### config.mk
export PLATFORM = ihp-sg13g2
export DESIGN_NAME = pipe_stall_ctrl
export DESIGN_NICKNAME = d
export VERILOG_FILES = /design/src/rtl/pipe_stall_ctrl.sv
export SDC_FILE = /design/constraint.sdc
export NUM_CORES = 1
export LEC_CHECK = 0
export ABC_AREA = 1
export BUFFER_PORTS_ARGS = -buffer_cell sg13g2_buf_2
export CORE_AREA = 20 20 83 86
export DETAILED_ROUTE_END_ITERATION = 7
export DIE_AREA = 0 0 103 106
export GPL_TIMING_DRIVEN = 0
export HOLD_SLACK_MARGIN = 0.03
export PLACE_DENSITY_LB_ADDON = 0.1
export SYNTH_ARGS = -nofsm -noshare
export SYNTH_HDL_FRONTEND = slang
export SYNTH_SLANG_ARGS = --single-unit
### constraint.sdc
create_clock -name clk -period 2.8 [get_ports clk]
set_clock_uncertainty 0.05 [all_clocks]
set_input_delay 0 -clock clk [delete_from_list [all_inputs] [get_ports clk]]
set_output_delay 0 -clock clk [all_outputs]
set_load 0.05 [all_outputs]
### src/rtl/pipe_stall_ctrl.sv
// Pipeline hazard/stall controller: turns per-stage stall requests into register
// enables and bubble injects, and sequences TLB-miss drain, redirect and handler wait.
module pipe_stall_ctrl #(
    parameter  int NUM_STAGES = 5,
    localparam int STG_W      = $clog2(NUM_STAGES)
) (
    input  logic                    clk,
    input  logic                    reset,
    input  logic [NUM_STAGES-1:0]   stall_req,
    input  logic [NUM_STAGES-2:0]   miss_req,
    input  logic                    handler_done,
    output logic                    pc_en,
    output logic [NUM_STAGES-2:0]   en,
    output logic [NUM_STAGES-2:0]   bubble,
    output logic                    redirect,
    output logic [STG_W-1:0]        cause_stage,
    output logic                    busy,
    output logic                    double_fault
);

    localparam int NR = NUM_STAGES - 1;

    typedef enum logic [1:0] {
        ST_IDLE,
        ST_DRAIN,
        ST_REDIRECT,
        ST_HANDLER
    } state_t;

    state_t            state_q, state_d;
    logic [STG_W-1:0]  cause_q, cause_d;
    logic [STG_W-1:0]  cnt_q, cnt_d;
    logic              dfault_q, dfault_d;

    logic [NUM_STAGES-1:0] eff_stall;
    logic [NUM_STAGES-1:0] drain_keep;
    logic [NR-1:0]         drain_squash;
    logic [STG_W-1:0]      miss_hi;

    // Oldest stalled stage s: registers below s hold, register s takes a NOP,
    // registers above s advance. Result is {pc_en, en, bubble}.
    function automatic logic [2*NR:0] resolve(input logic [NUM_STAGES-1:0] v);
        logic          has;
        int            s;
        logic [NR-1:0] e;
        logic [NR-1:0] b;
        has = 1'b0;
        s   = 0;
        for (int j = 0; j < NUM_STAGES; j++) begin
            if (v[j]) begin
                has = 1'b1;
                s   = j;
            end
        end
        for (int i = 0; i < NR; i++) begin
            e[i] = !has || (i >= s);
            b[i] = has && (i == s);
        end
        return {!has, e, b};
    endfunction

    always_comb begin
        miss_hi = '0;
        for (int j = 0; j < NR; j++) begin
            if (miss_req[j]) miss_hi = STG_W'(j);
        end
        for (int j = 0; j < NUM_STAGES; j++) begin
            drain_keep[j] = (j > int'(cause_q));
        end
        for (int j = 0; j < NR; j++) begin
            drain_squash[j] = (j <= int'(cause_q));
        end
    end

    always_comb begin
        state_d  = state_q;
        cause_d  = cause_q;
        cnt_d    = cnt_q;
        dfault_d = dfault_q;

        // A miss acts as a stall at its own stage; the oldest of stall and miss wins.
        eff_stall = stall_req | {1'b0, miss_req};
        if (state_q == ST_DRAIN) eff_stall = stall_req & drain_keep;
        {pc_en, en, bubble} = resolve(eff_stall);

        unique case (state_q)
            ST_IDLE: begin
                if (|miss_req) begin
                    state_d = ST_DRAIN;
                    cause_d = miss_hi;
                    cnt_d   = STG_W'(NUM_STAGES - 2) - miss_hi;
                end
            end
            ST_DRAIN: begin
                pc_en  = 1'b0;
                bubble = bubble | drain_squash;
                // Count instructions older than the miss leaving the last register.
                if (en[NR-1]) begin
                    if (cnt_q == '0) state_d = ST_REDIRECT;
                    else             cnt_d   = cnt_q - STG_W'(1);
                end
            end
            ST_REDIRECT: begin
                pc_en   = 1'b1;
                en      = '1;
                bubble  = '1;
                state_d = ST_HANDLER;
            end
            ST_HANDLER: begin
                if (|miss_req)   dfault_d = 1'b1;
                if (handler_done) state_d = ST_IDLE;
            end
        endcase

        if (!reset) begin
            pc_en  = 1'b1;
            en     = '1;
            bubble = '1;
        end
    end

    always_ff @(posedge clk) begin
        if (!reset) begin
            state_q  <= ST_IDLE;
            cause_q  <= '0;
            cnt_q    <= '0;
            dfault_q <= 1'b0;
        end else begin
            state_q  <= state_d;
            cause_q  <= cause_d;
            cnt_q    <= cnt_d;
            dfault_q <= dfault_d;
        end
    end

    assign redirect     = (state_q == ST_REDIRECT);
    assign busy         = (state_q != ST_IDLE);
    assign cause_stage  = cause_q;
    assign double_fault = dfault_q;

endmodule

### ihp-sg13g2_excerpts/config.mk
# Excerpt of ihp-sg13g2/config.mk
# A value set with ?= is a default, which the design's own settings replace.
export DONT_USE_CELLS += \
sg13g2_lgcp_1 \
sg13g2_sighold \
sg13g2_slgcp_1 \
sg13g2_dfrbp_2
export IO_PLACER_V ?= Metal2
export IO_PLACER_H ?= Metal3
export MIN_ROUTING_LAYER    ?= Metal2
export MAX_ROUTING_LAYER    ?= Metal5
### ihp-sg13g2_excerpts/tech.lef
# Excerpt of ihp-sg13g2/lef/sg13g2_tech.lef
LAYER Metal1
  TYPE ROUTING ;
  DIRECTION HORIZONTAL ;
  PITCH 0.42 ;
  WIDTH 0.16 ;
END Metal1
LAYER Metal2
  TYPE ROUTING ;
  DIRECTION VERTICAL ;
  PITCH 0.48 ;
  WIDTH 0.20 ;
END Metal2
LAYER Metal3
  TYPE ROUTING ;
  DIRECTION HORIZONTAL ;
  PITCH 0.42 ;
  WIDTH 0.20 ;
END Metal3
LAYER Metal4
  TYPE ROUTING ;
  DIRECTION VERTICAL ;
  PITCH 0.48 ;
  WIDTH 0.20 ;
END Metal4
LAYER Metal5
  TYPE ROUTING ;
  DIRECTION HORIZONTAL ;
  PITCH 0.42 ;
  WIDTH 0.20 ;
END Metal5
# Excerpt of ihp-sg13g2/lef/sg13g2_stdcell.lef
SITE CoreSite
  CLASS CORE ;
  SIZE 0.48 BY 3.78 ;
END CoreSite
### ihp-sg13g2_excerpts/setRC.tcl
# Excerpt of ihp-sg13g2/setRC.tcl
# kohm/um and pF/um, for estimates until the routed wires are extracted.
set_layer_rc -layer Metal2 -resistance 2.53519E-03 -capacitance 1.69121E-04
set_layer_rc -layer Metal3 -resistance 1.54329E-03 -capacitance 1.82832E-04
set_layer_rc -layer Metal4 -resistance 6.31424E-04 -capacitance 1.66454E-04
set_layer_rc -layer Metal5 -resistance 6.84051E-04 -capacitance 8.57431E-05
set_wire_rc -signal -resistance 2.07259E-03 -capacitance 1.73072E-04
set_wire_rc -clock -resistance 2.48603E-03 -capacitance 1.44812E-04
### ihp-sg13g2_excerpts/cells.lib
/* Parts of the Liberty data used for synthesis and timing (excerpt, values as in the source).
   Cells: for some kinds of gate, the type with the most instances after synthesis of run 1. Some
   cells of the worst setup path after layout of run 1 are included. Some of that path's arcs have
   their delay table, in full. Other cells, attributes and tables are omitted. */
/* ihp-sg13g2/lib/sg13g2_stdcell_typ_1p20V_25C.lib */
library (sg13g2_stdcell_typ_1p20V_25C) {
  delay_model : table_lookup;
  capacitive_load_unit (1,pf);
  leakage_power_unit : "1pW";
  time_unit : "1ns";
  voltage_unit : "1V";
  nom_temperature : 25;
  nom_voltage : 1.2;
  operating_conditions (sg13g2_stdcell_typ_1p20V_25C) {
    process : 1;
    temperature : 25;
    voltage : 1.2;
  }
  lu_table_template (TIMING_DELAY_7x7ds1) {
    variable_1 : input_net_transition;
    variable_2 : total_output_net_capacitance;
  }
  cell (sg13g2_a21oi_1) {
    area : 9.072;
    cell_leakage_power : 114.477;
    pin (Y) {
      direction : "output";
      function : "!((A1*A2)+B1)";
    }
    pin (A1) {
      direction : "input";
      capacitance : 0.00301392;
      rise_capacitance : 0.00298592;
      fall_capacitance : 0.00304192;
    }
    pin (A2) {
      direction : "input";
      capacitance : 0.00304949;
      rise_capacitance : 0.00309582;
      fall_capacitance : 0.00300316;
    }
    pin (B1) {
      direction : "input";
      capacitance : 0.00287829;
      rise_capacitance : 0.0029488;
      fall_capacitance : 0.00280779;
    }
  }
  cell (sg13g2_buf_1) {
    area : 7.2576;
    pin (X) {
      direction : "output";
      function : "A";
      timing () {
        related_pin : "A";
        timing_sense : positive_unate;
        timing_type : combinational;
        cell_rise (TIMING_DELAY_7x7ds1) {
          index_1 ("0.0186, 0.0966, 0.174, 0.3294, 0.6408, 1.263, 2.5074");
          index_2 ("0.001, 0.0234, 0.039, 0.0648, 0.108, 0.18, 0.3");
          values ( \
            "0.0497009, 0.115315, 0.158891, 0.230819, 0.350969, 0.551218, 0.884669", \
            "0.0829743, 0.149228, 0.192875, 0.26469, 0.385024, 0.585176, 0.91895", \
            "0.103788, 0.170779, 0.214343, 0.286279, 0.406452, 0.606907, 0.940268", \
            "0.132908, 0.202704, 0.246186, 0.317797, 0.437829, 0.63809, 0.971759", \
            "0.172056, 0.249008, 0.292117, 0.363637, 0.483223, 0.683356, 1.01661", \
            "0.224761, 0.315172, 0.358203, 0.429152, 0.5489, 0.747993, 1.08054", \
            "0.295565, 0.406667, 0.45348, 0.525325, 0.64542, 0.845755, 1.1786" \
          );
        }
      }
    }
    pin (A) {
      direction : "input";
      capacitance : 0.00226339;
      rise_capacitance : 0.00229273;
      fall_capacitance : 0.00223405;
    }
  }
  cell (sg13g2_dfrbpq_1) {
    area : 48.9888;
    cell_leakage_power : 510.516;
    pin (Q) {
      direction : "output";
      function : "IQ";
    }
    pin (CLK) {
      direction : "input";
      capacitance : 0.00276968;
      rise_capacitance : 0.00296935;
      fall_capacitance : 0.00253673;
    }
    pin (D) {
      direction : "input";
      capacitance : 0.00141962;
      rise_capacitance : 0.00140953;
      fall_capacitance : 0.00142972;
    }
    pin (RESET_B) {
      direction : "input";
      capacitance : 0.00508666;
      rise_capacitance : 0.00509659;
      fall_capacitance : 0.00507838;
    }
    ff (IQ,IQN) {
      clear : "RESET_B'";
      clocked_on : "CLK";
      next_state : "D";
    }
  }
  cell (sg13g2_inv_1) {
    area : 5.4432;
    cell_leakage_power : 63.0032;
    pin (Y) {
      direction : "output";
      function : "!(A)";
    }
    pin (A) {
      direction : "input";
      capacitance : 0.00286745;
      rise_capacitance : 0.0029192;
      fall_capacitance : 0.00281571;
    }
  }
  cell (sg13g2_nand2_1) {
    area : 7.2576;
    cell_leakage_power : 81.2456;
    pin (Y) {
      direction : "output";
      function : "!(A*B)";
    }
    pin (A) {
      direction : "input";
      capacitance : 0.00288593;
      rise_capacitance : 0.00292764;
      fall_capacitance : 0.00284422;
    }
    pin (B) {
      direction : "input";
      capacitance : 0.00297812;
      rise_capacitance : 0.00309603;
      fall_capacitance : 0.0028602;
    }
  }
  cell (sg13g2_nor2_1) {
    area : 7.2576;
    cell_leakage_power : 82.9235;
    pin (Y) {
      direction : "output";
      function : "!(A+B)";
    }
    pin (A) {
      direction : "input";
      capacitance : 0.00304068;
      rise_capacitance : 0.00301218;
      fall_capacitance : 0.00306918;
    }
    pin (B) {
      direction : "input";
      capacitance : 0.00291906;
      rise_capacitance : 0.00299277;
      fall_capacitance : 0.00284534;
    }
  }
  cell (sg13g2_nor2b_2) {
    area : 12.7008;
    pin (Y) {
      direction : "output";
      function : "!(A+!B_N)";
      timing () {
        related_pin : "A";
        timing_sense : negative_unate;
        timing_type : combinational;
        cell_rise (TIMING_DELAY_7x7ds1) {
          index_1 ("0.0186, 0.0966, 0.174, 0.3294, 0.6408, 1.263, 2.5074");
          index_2 ("0.001, 0.0468, 0.078, 0.1296, 0.216, 0.36, 0.6");
          values ( \
            "0.0307219, 0.166918, 0.257092, 0.405377, 0.653767, 1.06762, 1.75655", \
            "0.0513053, 0.202243, 0.292557, 0.441398, 0.690123, 1.10406, 1.79484", \
            "0.0617032, 0.235822, 0.327424, 0.476224, 0.724669, 1.13937, 1.82792", \
            "0.0761514, 0.293664, 0.394833, 0.548381, 0.797729, 1.21153, 1.90119", \
            "0.0947806, 0.380969, 0.505954, 0.681406, 0.944173, 1.36145, 2.05083", \
            "0.118572, 0.500238, 0.662401, 0.883606, 1.19224, 1.64553, 2.34493", \
            "0.148311, 0.654464, 0.874507, 1.16672, 1.56439, 2.11179, 2.89584" \
          );
        }
      }
    }
    pin (A) {
      direction : "input";
      capacitance : 0.00567165;
      rise_capacitance : 0.00582798;
      fall_capacitance : 0.00551533;
    }
    pin (B_N) {
      direction : "input";
      capacitance : 0.00268047;
      rise_capacitance : 0.00272502;
      fall_capacitance : 0.00263592;
    }
  }
}
# Cells and area after synthesis of run 1, for the excerpt's cell types
synth_cells_by_type:
  columns: ["cell", "n", "area_um2"]
  rows:
  - ["nand2_1", 22, 159.7]
  - ["nor2_1", 16, 116.1]
  - ["a21oi_1", 10, 90.7]
  - ["inv_1", 10, 54.4]
  - ["dfrbpq_1", 8, 391.9]
  - ["nor2b_2", 1, 12.7]
  - ["buf_1", 1, 7.3]
  - ["other types (15)", 39, 404.6]
  - ["all cells", 107, 1237.4]

# Worst setup path after layout of run 1, arc by arc
# With extracted wires. A load is pins plus wire; the timer also models wire resistance, so a delay can differ from the table's value at that load.
layout_path_start:
  path_type: "register -> output"
  launch_clk_at_ns: 0.1505
layout_arcs:
  columns: ["cell", "arc", "edge_in_out", "input_wire_delay_ns", "input_transition_ns", "load_cap_pF", "arc_delay_ns", "out_arrival_ns"]
  rows:
  - ["dfrbpq_1", "CLK->Q", "rise->rise", 0.0000, 0.0464, 0.0181, 0.2196, 0.3701]
  - ["buf_16", "A->X", "rise->rise", 0.0001, 0.0813, 0.0086, 0.0877, 0.4580]
  - ["buf_1", "A->X", "rise->rise", 0.0001, 0.0193, 0.0459, 0.1782, 0.6362]
  - ["nand3_1", "C->Y", "rise->fall", 0.0005, 0.1916, 0.0175, 0.2147, 0.8515]
  - ["nor2b_2", "A->Y", "fall->rise", 0.0002, 0.1731, 0.0102, 0.0966, 0.9483]
  - ["nor2_2", "A->Y", "rise->fall", 0.0001, 0.0811, 0.0149, 0.0685, 1.0169]
  - ["nor2_2", "B->Y", "fall->rise", 0.0001, 0.0500, 0.0204, 0.1028, 1.1198]
  - ["nand3_1", "A->Y", "rise->fall", 0.0005, 0.1050, 0.0038, 0.0901, 1.2103]
  - ["nand2_1", "A->Y", "fall->rise", 0.0000, 0.0698, 0.0046, 0.0490, 1.2594]
  - ["buf_2", "A->X", "rise->rise", 0.0000, 0.0442, 0.0541, 0.1487, 1.4080]
layout_path_end:
  arrival_ns: 1.4088
  t_required_ns: 2.7500
  path_slack_ns: 1.3412

==> results of run 1 <==
## synth_stat cells (2+ instances only)
master    instances  share of area, %
dfrbpq_1          8                32
nor2b_1           2               1.5
nand3_1           9               6.6
inv_2             2               1.2
nor2_2            7               6.2
o21ai_1           5               3.7
nand2_1          22                13
nand2b_1          2               1.5
nor2_1           16               9.4
inv_1            10               4.4
nor3_1            3               2.2
a21oi_1          10               7.3
nand2_2           2               1.8
## cells by family (layout without fill, tap and decap cells)
family	count (synthesis)	count (layout)	synth area share (%)
AND/OR/NAND/NOR	68	68	46.3
buffers and inverters	14	44	9.82
AO/OA/AOI/OAI	15	15	11.0
flip-flops	8	8	31.7
other	2	9	1.17
## worst max path at each step
stage                    start         to  slack (ns)  cells after the start
detailed placement  state_q[0]  bubble[0]        1.52                      9
CTS                 state_q[0]  bubble[0]        1.33                      9
floorplan           state_q[1]  bubble[3]        1.59                      5
global placement    state_q[1]  bubble[0]        1.77                      8
global route        state_q[0]      pc_en        1.18                      9
finish              state_q[0]      pc_en        1.34                      9
## worst max-delay path, cell delays in order, from the launching register on
cell and delay [ns]:
dfrbpq_1 0.22, buf_16 0.09, buf_1 0.18, nand3_1 0.21, nor2b_2 0.10, nor2_2 0.07
nor2_2 0.10, nand3_1 0.09, nand2_1 0.05, buf_2 0.15
## power breakdown
part	internal [mW]	switching (mW)	total, mW
combinational	0.0768	0.147	0.224
sequential	0.185	0.0148	0.200
clock	0.0212	0.0245	0.0458
total	0.283	0.187	0.470
## cells in the final DEF, fill, tap and decap left out, types with 3 or more instances in the layout
cell type	instances
a21oi_1	10
buf_2	28
dfrbpq_1	8
inv_1	10
nand2_1	22
nand3_1	9
nor2_1	16
nor2_2	7
nor3_1	3
o21ai_1	5
tiehi	8
## registers in the layout, summed over array words and instances, names as in the netlist
register / flops
cause_stage: 2
cnt_q: 3
double_fault: 1
state_q: 2
## layout make-up
cell class | count | area share [%]
tie | 9 | 4.17
sequential | 8 | 25.0
timing repair buffer | 27 | 16.0
buffer | 2 | 3.36
multi-input combinational | 83 | 45.3
clock buffer | 3 | 1.74
inverter | 12 | 4.40
## through the flow
| stage | hold slack, ns | cell area (µm²) | std cells | util, % |
|---|---|---|---|---|
| finish | 0.0444 | 1570 | 144 | 41.5 |
| detailed placement | 0.142 | 1520 | 140 | 40.3 |
| global route | 0.0558 | 1570 | 144 | 41.5 |
| CTS | 0.0363 | 1570 | 144 | 41.5 |
| global placement | 0.142 | 1520 | 139 | 40.1 |
| floorplan | 0.0356 | 1290 | 114 | - |
## per-layer routing
layer | wire length, µm | vias up | GRT usage, %
Metal2 | 1630 | 312 | 9.33
Metal4 | 39 | 0 | 0
Metal1 | - | 408 | -
Metal5 | 0 | - | 0
Metal3 | 1210 | 6 | 6.12
==> flow_summary.yaml, run 1 <==
status:
  status: "completed"
global_route:
  grt_pass1_vias: 755
  grt_max_degree: 9
  antenna_found_initial: 0
  grt_pass1_wl_mm: 4.41
  grt_overflow_total: 0
  grt.total_usage_pct: 3.75
worst_setup_path:
  r2r_setup_slack_ns: 1.58
  cp_data_required_time_ns: 2.75
  regToRegStartpoint: "state_q[0]"
  reg2reg_depth: 10
  start_kind: "flip-flop"
  r2r-end: "cnt_q[0]"
  cp-end-kind: "primary output"
  crit_type: "flip-flop to primary output"
  critPathMaxFanout: 8
  critical_path_arrival_ns: 1.41
synth:
  synthesis.instances: 107
  ys_warn_count: 1
  synth_seq_area_share_pct: 31.7
  synth-seq-cells: 8
  avgSynthCellArea_um2: 11.6
  synth.distinct_cells: 22
  synth_area_mm2: 0.00124
  ys_dominant_reg_cell: "dfrbpq_1"
detailed_routing:
  post-route-drc-count: 0
  wl_mm: 2.88
  final_antenna_net_count: 0
  viasPerCell: 5.04
  drtPass1Iterations: 4
  vias: 726
  wl_per_cell_um: 20.0
  drt_iter0_markers: 27
sta:
  setup_viol: 0
  post-route-min-period_ns: 1.46
  setup_slack_ns: 1.34
  fmax_ghz: 0.685
  maxSlewHeadroom_pct: 92.4
  setup_tns_ns: 0
  hold_violations: 0
  min_period_over_period_pct: 52.1
  worst_pin_slew_ns: 0.192
  grt_setup_unrepaired: "no"
  final_max_slew_viol_count: 0
  fanout_violations: 0
min_path:
  worstHoldPathCells: 3
  hold_path.class: "input pin to flip-flop"
  hold_start: "miss_req[3]"
  whs_endpoint: "cause_stage[1]"
cells_and_area:
  finalNetCount: 158
  area_growth_pct: 26.5
  drive_gt1_share_pct: 28.5
  multi_input_area_um2: 709
  fillerInstances: 268
  layout.area.seq_um2: 392
  diodes: 0
floorplanning:
  die_h_um: 106
  num_rows: 16
  die_x_um: 103
  dieArea_mm2: 0.0109
  pin_count: 27
  num_tap_cells: 0
  start_util_pct: 32.8
  core-area_mm2: 0.00377
clock_network:
  cts-root-buf: "buf_2"
  post-cts-setup-buffer-count: 0
  insertion_delay_ns: 0.15
  cts_buffers: 3
  clk_pin_slew_ns: 0.05
  clkSinkCount: 8
  htree_num_levels: 1
  tritoncts: "built"
  cts_hold_buf: 1
  cts-resized-gates: 0
  clockBufferDepth: 2
flow_run:
  maxCapViolations: 0
place:
  dp_hpwl_mm: 2.44
  gp_congestion: 0.521
  port_buffers: 25
  preCtsSetupSlack_ns: 1.52
pwr:
  cellPowerDensity_mw_per_mm2: 300
  total_power_mw: 0.470
  vdd_drop_max_uv: 2320
  p_leak_nw: 139
Note: power is estimated with default switching activity, not from simulation.
==> inputs of run 2 (changes only) <==
clock period = 1.2 ns   (was 2.8 ns; I/O delays follow)
==> run 2 against run 1 <==
The flow now finishes with violations (setup timing). First-iteration DRC count decreased by 7.4%. Sequential share of layout area shrank 2.7 points. Clock power up 150%. Combinational power rose to 2.8 times the previous value. Critical endpoint is now en[1]. Largest power group unchanged.
==> flow_summary.yaml, run 2 (synthesized netlist as in run 1, its figures left out) <==
status:
  status: "complete, but fails checks"
  violations: "setup timing"
detailed_routing:
  drtPass1Iterations: 4
  wl_per_cell_um: 19.8
  drt_iter0_markers: 25
  post-route-drc-count: 0
  viasPerCell: 5.01
  final_antenna_net_count: 0
  wl_mm: 3.19
  vias: 807
sta:
  setup_slack_ns: -0.00996
  worst_pin_slew_ns: 0.174
  maxSlewHeadroom_pct: 93.1
  fmax_ghz: 0.826
  min_period_over_period_pct: 101
  fanout_violations: 0
  hold_violations: 0
  setup_viol: 1
  grt_setup_unrepaired: "yes"
  final_max_slew_viol_count: 0
  post-route-min-period_ns: 1.21
global_route:
  antenna_found_initial: 0
  grt_pass1_vias: 775
  grt.total_usage_pct: 3.92
  grt_max_degree: 9
  grt_overflow_total: 0
  grt_pass1_wl_mm: 4.62
cells_and_area:
  drive_gt1_share_pct: 32.3
  largest_reg_flops: 3
  fin_util_pct: 47.0
  top_register: "cnt_q"
  fillerInstances: 257
  area_growth_pct: 43.4
  final_cell_mix: "buf_2, nand2_1, buf_1, nor2_1"
  diodes: 0
  final_common_cell: "buf_2"
  finalNetCount: 175
clock_network:
  tritoncts: "built"
  clockBufferDepth: 2
  clkSinkCount: 8
  insertion_delay_ns: 0.16
  cts-root-buf: "buf_2"
  htree_num_levels: 1
  cts_buffers: 3
  clk_pin_slew_ns: 0.06
worst_setup_path:
  critPathMaxFanout: 7
  start_kind: "flip-flop"
  cp_data_required_time_ns: 1.15
  crit_type: "flip-flop to primary output"
  cp-end-kind: "primary output"
  startpoint: "state_q[0]"
  reg2reg_depth: 10
  critical_path_arrival_ns: 1.16
  regToRegStartpoint: "state_q[0]"
  r2r-end: "cnt_q[1]"
  r2r_setup_slack_ns: 0.08
place:
  gp_congestion: 0.498
  dp_hpwl_mm: 2.43
  preCtsSetupSlack_ns: -0.0880
  port_buffers: 25
pwr:
  vdd_drop_max_uv: 6730
  cellPowerDensity_mw_per_mm2: 673
  p_leak_nw: 131
floorplanning:
  die_x_um: 103
  num_tap_cells: 0
  die_h_um: 106
  num_rows: 16
  start_util_pct: 32.8
  pin_count: 27
  core-area_mm2: 0.00377
  dieArea_mm2: 0.0109
min_path:
  hold_path.class: "input pin to flip-flop"
  worstHoldPathCells: 3
  whs_endpoint: "cause_stage[1]"
  hold_start: "miss_req[3]"
flow_run:
  maxCapViolations: 0
## run 2: area by class of cell
type,instances,area [µm²],area share (%)
multi-input cells,83,740,41.7
repair buffers,45,468,26.4
flip-flops and latches,8,396,22.3
inverters,12,70.8,3.99
tie cells,9,65.3,3.68
clock buffers,3,27.2,1.53
plain buffers,1,7.26,0.409
## run 2: report_power, final
part	switching (mW)	internal [mW]
combinational	0.378	0.239
sequential	0.0285	0.435
clock	0.0638	0.0496
total	0.471	0.724
## run 2: how the worst max path moves through the flow
stage,cells after the start,endpoint
after global placement,8,pc_en
after floorplan,6,en[1]
after detailed placement,9,pc_en
after global routing,8,en[1]
final,8,en[1]
after CTS,8,pc_en
## run 2: layer usage
metal,vias up,share of wire (%),track usage (%),wire [µm]
Metal1,443,-,-,-
Metal2,351,58,9.93,1860
Metal3,13,40,6.29,1280
Metal4,0,1.7,0,53
Metal5,-,0,0,0
## run 2: worst max-delay path, stage by stage (launching register included)
cell and delay, ns:
dfrbpq_2 0.21, buf_8 0.08, nand3_1 0.14, nor2b_2 0.09, nor2_2 0.06, nor2_2 0.08, inv_2 0.05, o21ai_1 0.12
buf_4 0.17
## run 2: what timing repair did
| action | CTS | global route |
|---|---|---|
| hold buffers | 1 | 0 |
| resized for setup | 9 | 14 |
| endpoints found under the setup margin | 11 | 8 |
| pin swaps | 5 | 7 |
| setup buffers | 7 | 12 |
| endpoints found under the hold margin | 4 | 0 |
## run 2: metrics by stage
stage,hold slack (ns),instance area [µm²],setup TNS (ns),instances,power (mW)
after floorplan,0.0356,1290,0,114,0.861
after global placement,0.139,1520,0,139,0.995
after detailed placement,0.140,1530,-0.357,140,1.00
after CTS,0.0426,1620,0,150,1.13
after global routing,0.0662,1770,-0.395,161,1.27
final,0.0439,1770,-0.00996,161,1.19
==> inputs of run 3 (changes only) <==
RECOVER_POWER = 50   (was not set)
==> run 3 against run 2 <==
The flow still finishes with violations (setup timing). Hold slack better by 0.0027 ns. Clock-buffer cell count unchanged. Combinational power hardly changed. Core utilization decreased by 0.096 points. Wire length is 0.63% lower. First-iteration DRC count decreased by 16%. Sequential share of layout area about the same. Clock power barely moved. Via count grew 0.87%. Die area is the same. Non-clock buffer count unchanged. Largest power group unchanged.
==> flow_summary.yaml, run 3 (synthesized netlist as in run 1, its figures left out) <==
global_route:
  grt_overflow_total: 0
  busiest_layer: "Metal2"
  grt_max_degree: 9
  grt_pass1_wl_mm: 4.62
  grtUsagemetal3_pct: 6.29
  antenna_found_initial: 0
  use_metal4_pct: 0
  grt.total_usage_pct: 3.92
  grt_pass1_vias: 775
  grtUsagemetal2_pct: 9.93
status:
  status: "complete, but fails checks"
  violations: "setup timing"
sta:
  setup_slack_ns: -0.0127
  setup_viol: 1
  hold_violations: 0
  grt_setup_unrepaired: "yes"
  post-route-min-period_ns: 1.21
  fanout_violations: 0
  setup_tns_ns: -0.0127
  min_period_over_period_pct: 101
  maxSlewHeadroom_pct: 91.2
  final_max_slew_viol_count: 0
  worst_pin_slew_ns: 0.220
  fmax_ghz: 0.825
detailed_routing:
  vias: 814
  drt_iter0_markers: 21
  viasPerCell: 5.06
  final_antenna_net_count: 0
  wl_per_cell_um: 19.7
  drtPass1Iterations: 4
  post-route-drc-count: 0
  wl_mm: 3.17
floorplanning:
  core-area_mm2: 0.00377
  num_tap_cells: 0
  num_rows: 16
  start_util_pct: 32.8
  die_h_um: 106
  dieArea_mm2: 0.0109
  pin_count: 27
  die_x_um: 103
cells_and_area:
  fillerInstances: 258
  fin_util_pct: 46.9
  diodes: 0
  top_register: "cnt_q"
  final_cell_mix: "buf_2, buf_1, nand2_1, nor2_1"
  drive_gt1_share_pct: 31.1
  largest_reg_flops: 3
  stdcell_count: 161
  finalNetCount: 175
  stdcell_area_mm2: 0.00177
  area_growth_pct: 43.1
  final_common_cell: "buf_2"
min_path:
  hold_path.class: "input pin to flip-flop"
place:
  dpl-instance-area_mm2: 0.00153
  dp_hpwl_mm: 2.43
  dp.cells: 140
  gp_congestion: 0.498
  port_buffers: 25
pwr:
  p_leak_nw: 130
  vdd_drop_max_uv: 6730
  cellPowerDensity_mw_per_mm2: 672
  total_power_mw: 1.19
clock_network:
  cts_buffers: 3
  clk_pin_slew_ns: 0.05
  tritoncts: "built"
  cts-root-buf: "buf_2"
  clkSinkCount: 8
  htree_num_levels: 1
  insertion_delay_ns: 0.16
  clockBufferDepth: 2
worst_setup_path:
  crit_family: "simple AND/OR/NAND/NOR gates"
  critical_path_arrival_ns: 1.16
  crit_chain: "buf_8 > nand3_1 > nor2b_2 > nor2_2 > nor2_2 > inv_2 > o21ai_1 > buf_4"
  worst-path-buf-inv: 3
  crit_slowest_cell: "dfrbpq_2"
  critPathMaxFanout: 7
  cp-end-kind: "primary output"
  cpPeakStageDelay_ns: 0.21
  cpMostUsedCell: "nor2_2"
  crit_type: "flip-flop to primary output"
  start_kind: "flip-flop"
  cp_data_required_time_ns: 1.15
flow_run:
  maxCapViolations: 0
-- run 3: tightest hold or removal path, delay by kind of cell --
family,cells,cell delay [ns]
buffers and inverters,1,0.08
AOI/OAI and AO/OA,2,0.15
-- run 3: per-layer routing --
metal   wire length (µm)  vias up
Metal5                 0        -
Metal4                71        0
Metal1                 -      443
Metal2              1830      354
Metal3              1270       17
-- run 3: area by class of cell --
cell class              count  area, µm²  area share, %
multi-input cells          83        740           41.8
repair buffers             45        464           26.2
flip-flops and latches      8        396           22.3
inverters                  12       70.8           4.00
tie cells                   9       65.3           3.69
clock buffers               3       27.2           1.54
plain buffers               1       7.26          0.410
-- run 3: final timing paths --
path	start	end	slack, ns	cells after the start
worst max register to register	state_q[0]	cnt_q[1]	0.09	10
worst min-delay path	miss_req[3]	cause_stage[1]	0.05	3
worst max-delay path	state_q[0]	en[1]	-0.01	8
worst min register to register	state_q[0]	state_q[0]	0.26	1
-- run 3: repair_timing --
item                       in CTS  in global routing
pin swaps                       5                  7
setup buffers                   7                 12
resized for setup               9                 14
hold endpoints to repair        4                  0
hold buffers                    1                  0
setup endpoints to repair      11                  8
-- run 3: per-stage QoR --
stage / hold slack, ns / worst slack (ns)
CTS: 0.0426 / 0.0195
global route: 0.0662 / -0.109
floorplan: 0.0356 / 0.00888
finish: 0.0466 / -0.0127
global placement: 0.139 / 0.158
detailed placement: 0.140 / -0.0880
-- run 3: where the power goes --
group | total, mW | switching, mW | internal [mW]
logic | 0.615 | 0.378 | 0.237
clock network | 0.112 | 0.0619 | 0.0496
registers | 0.463 | 0.0279 | 0.436
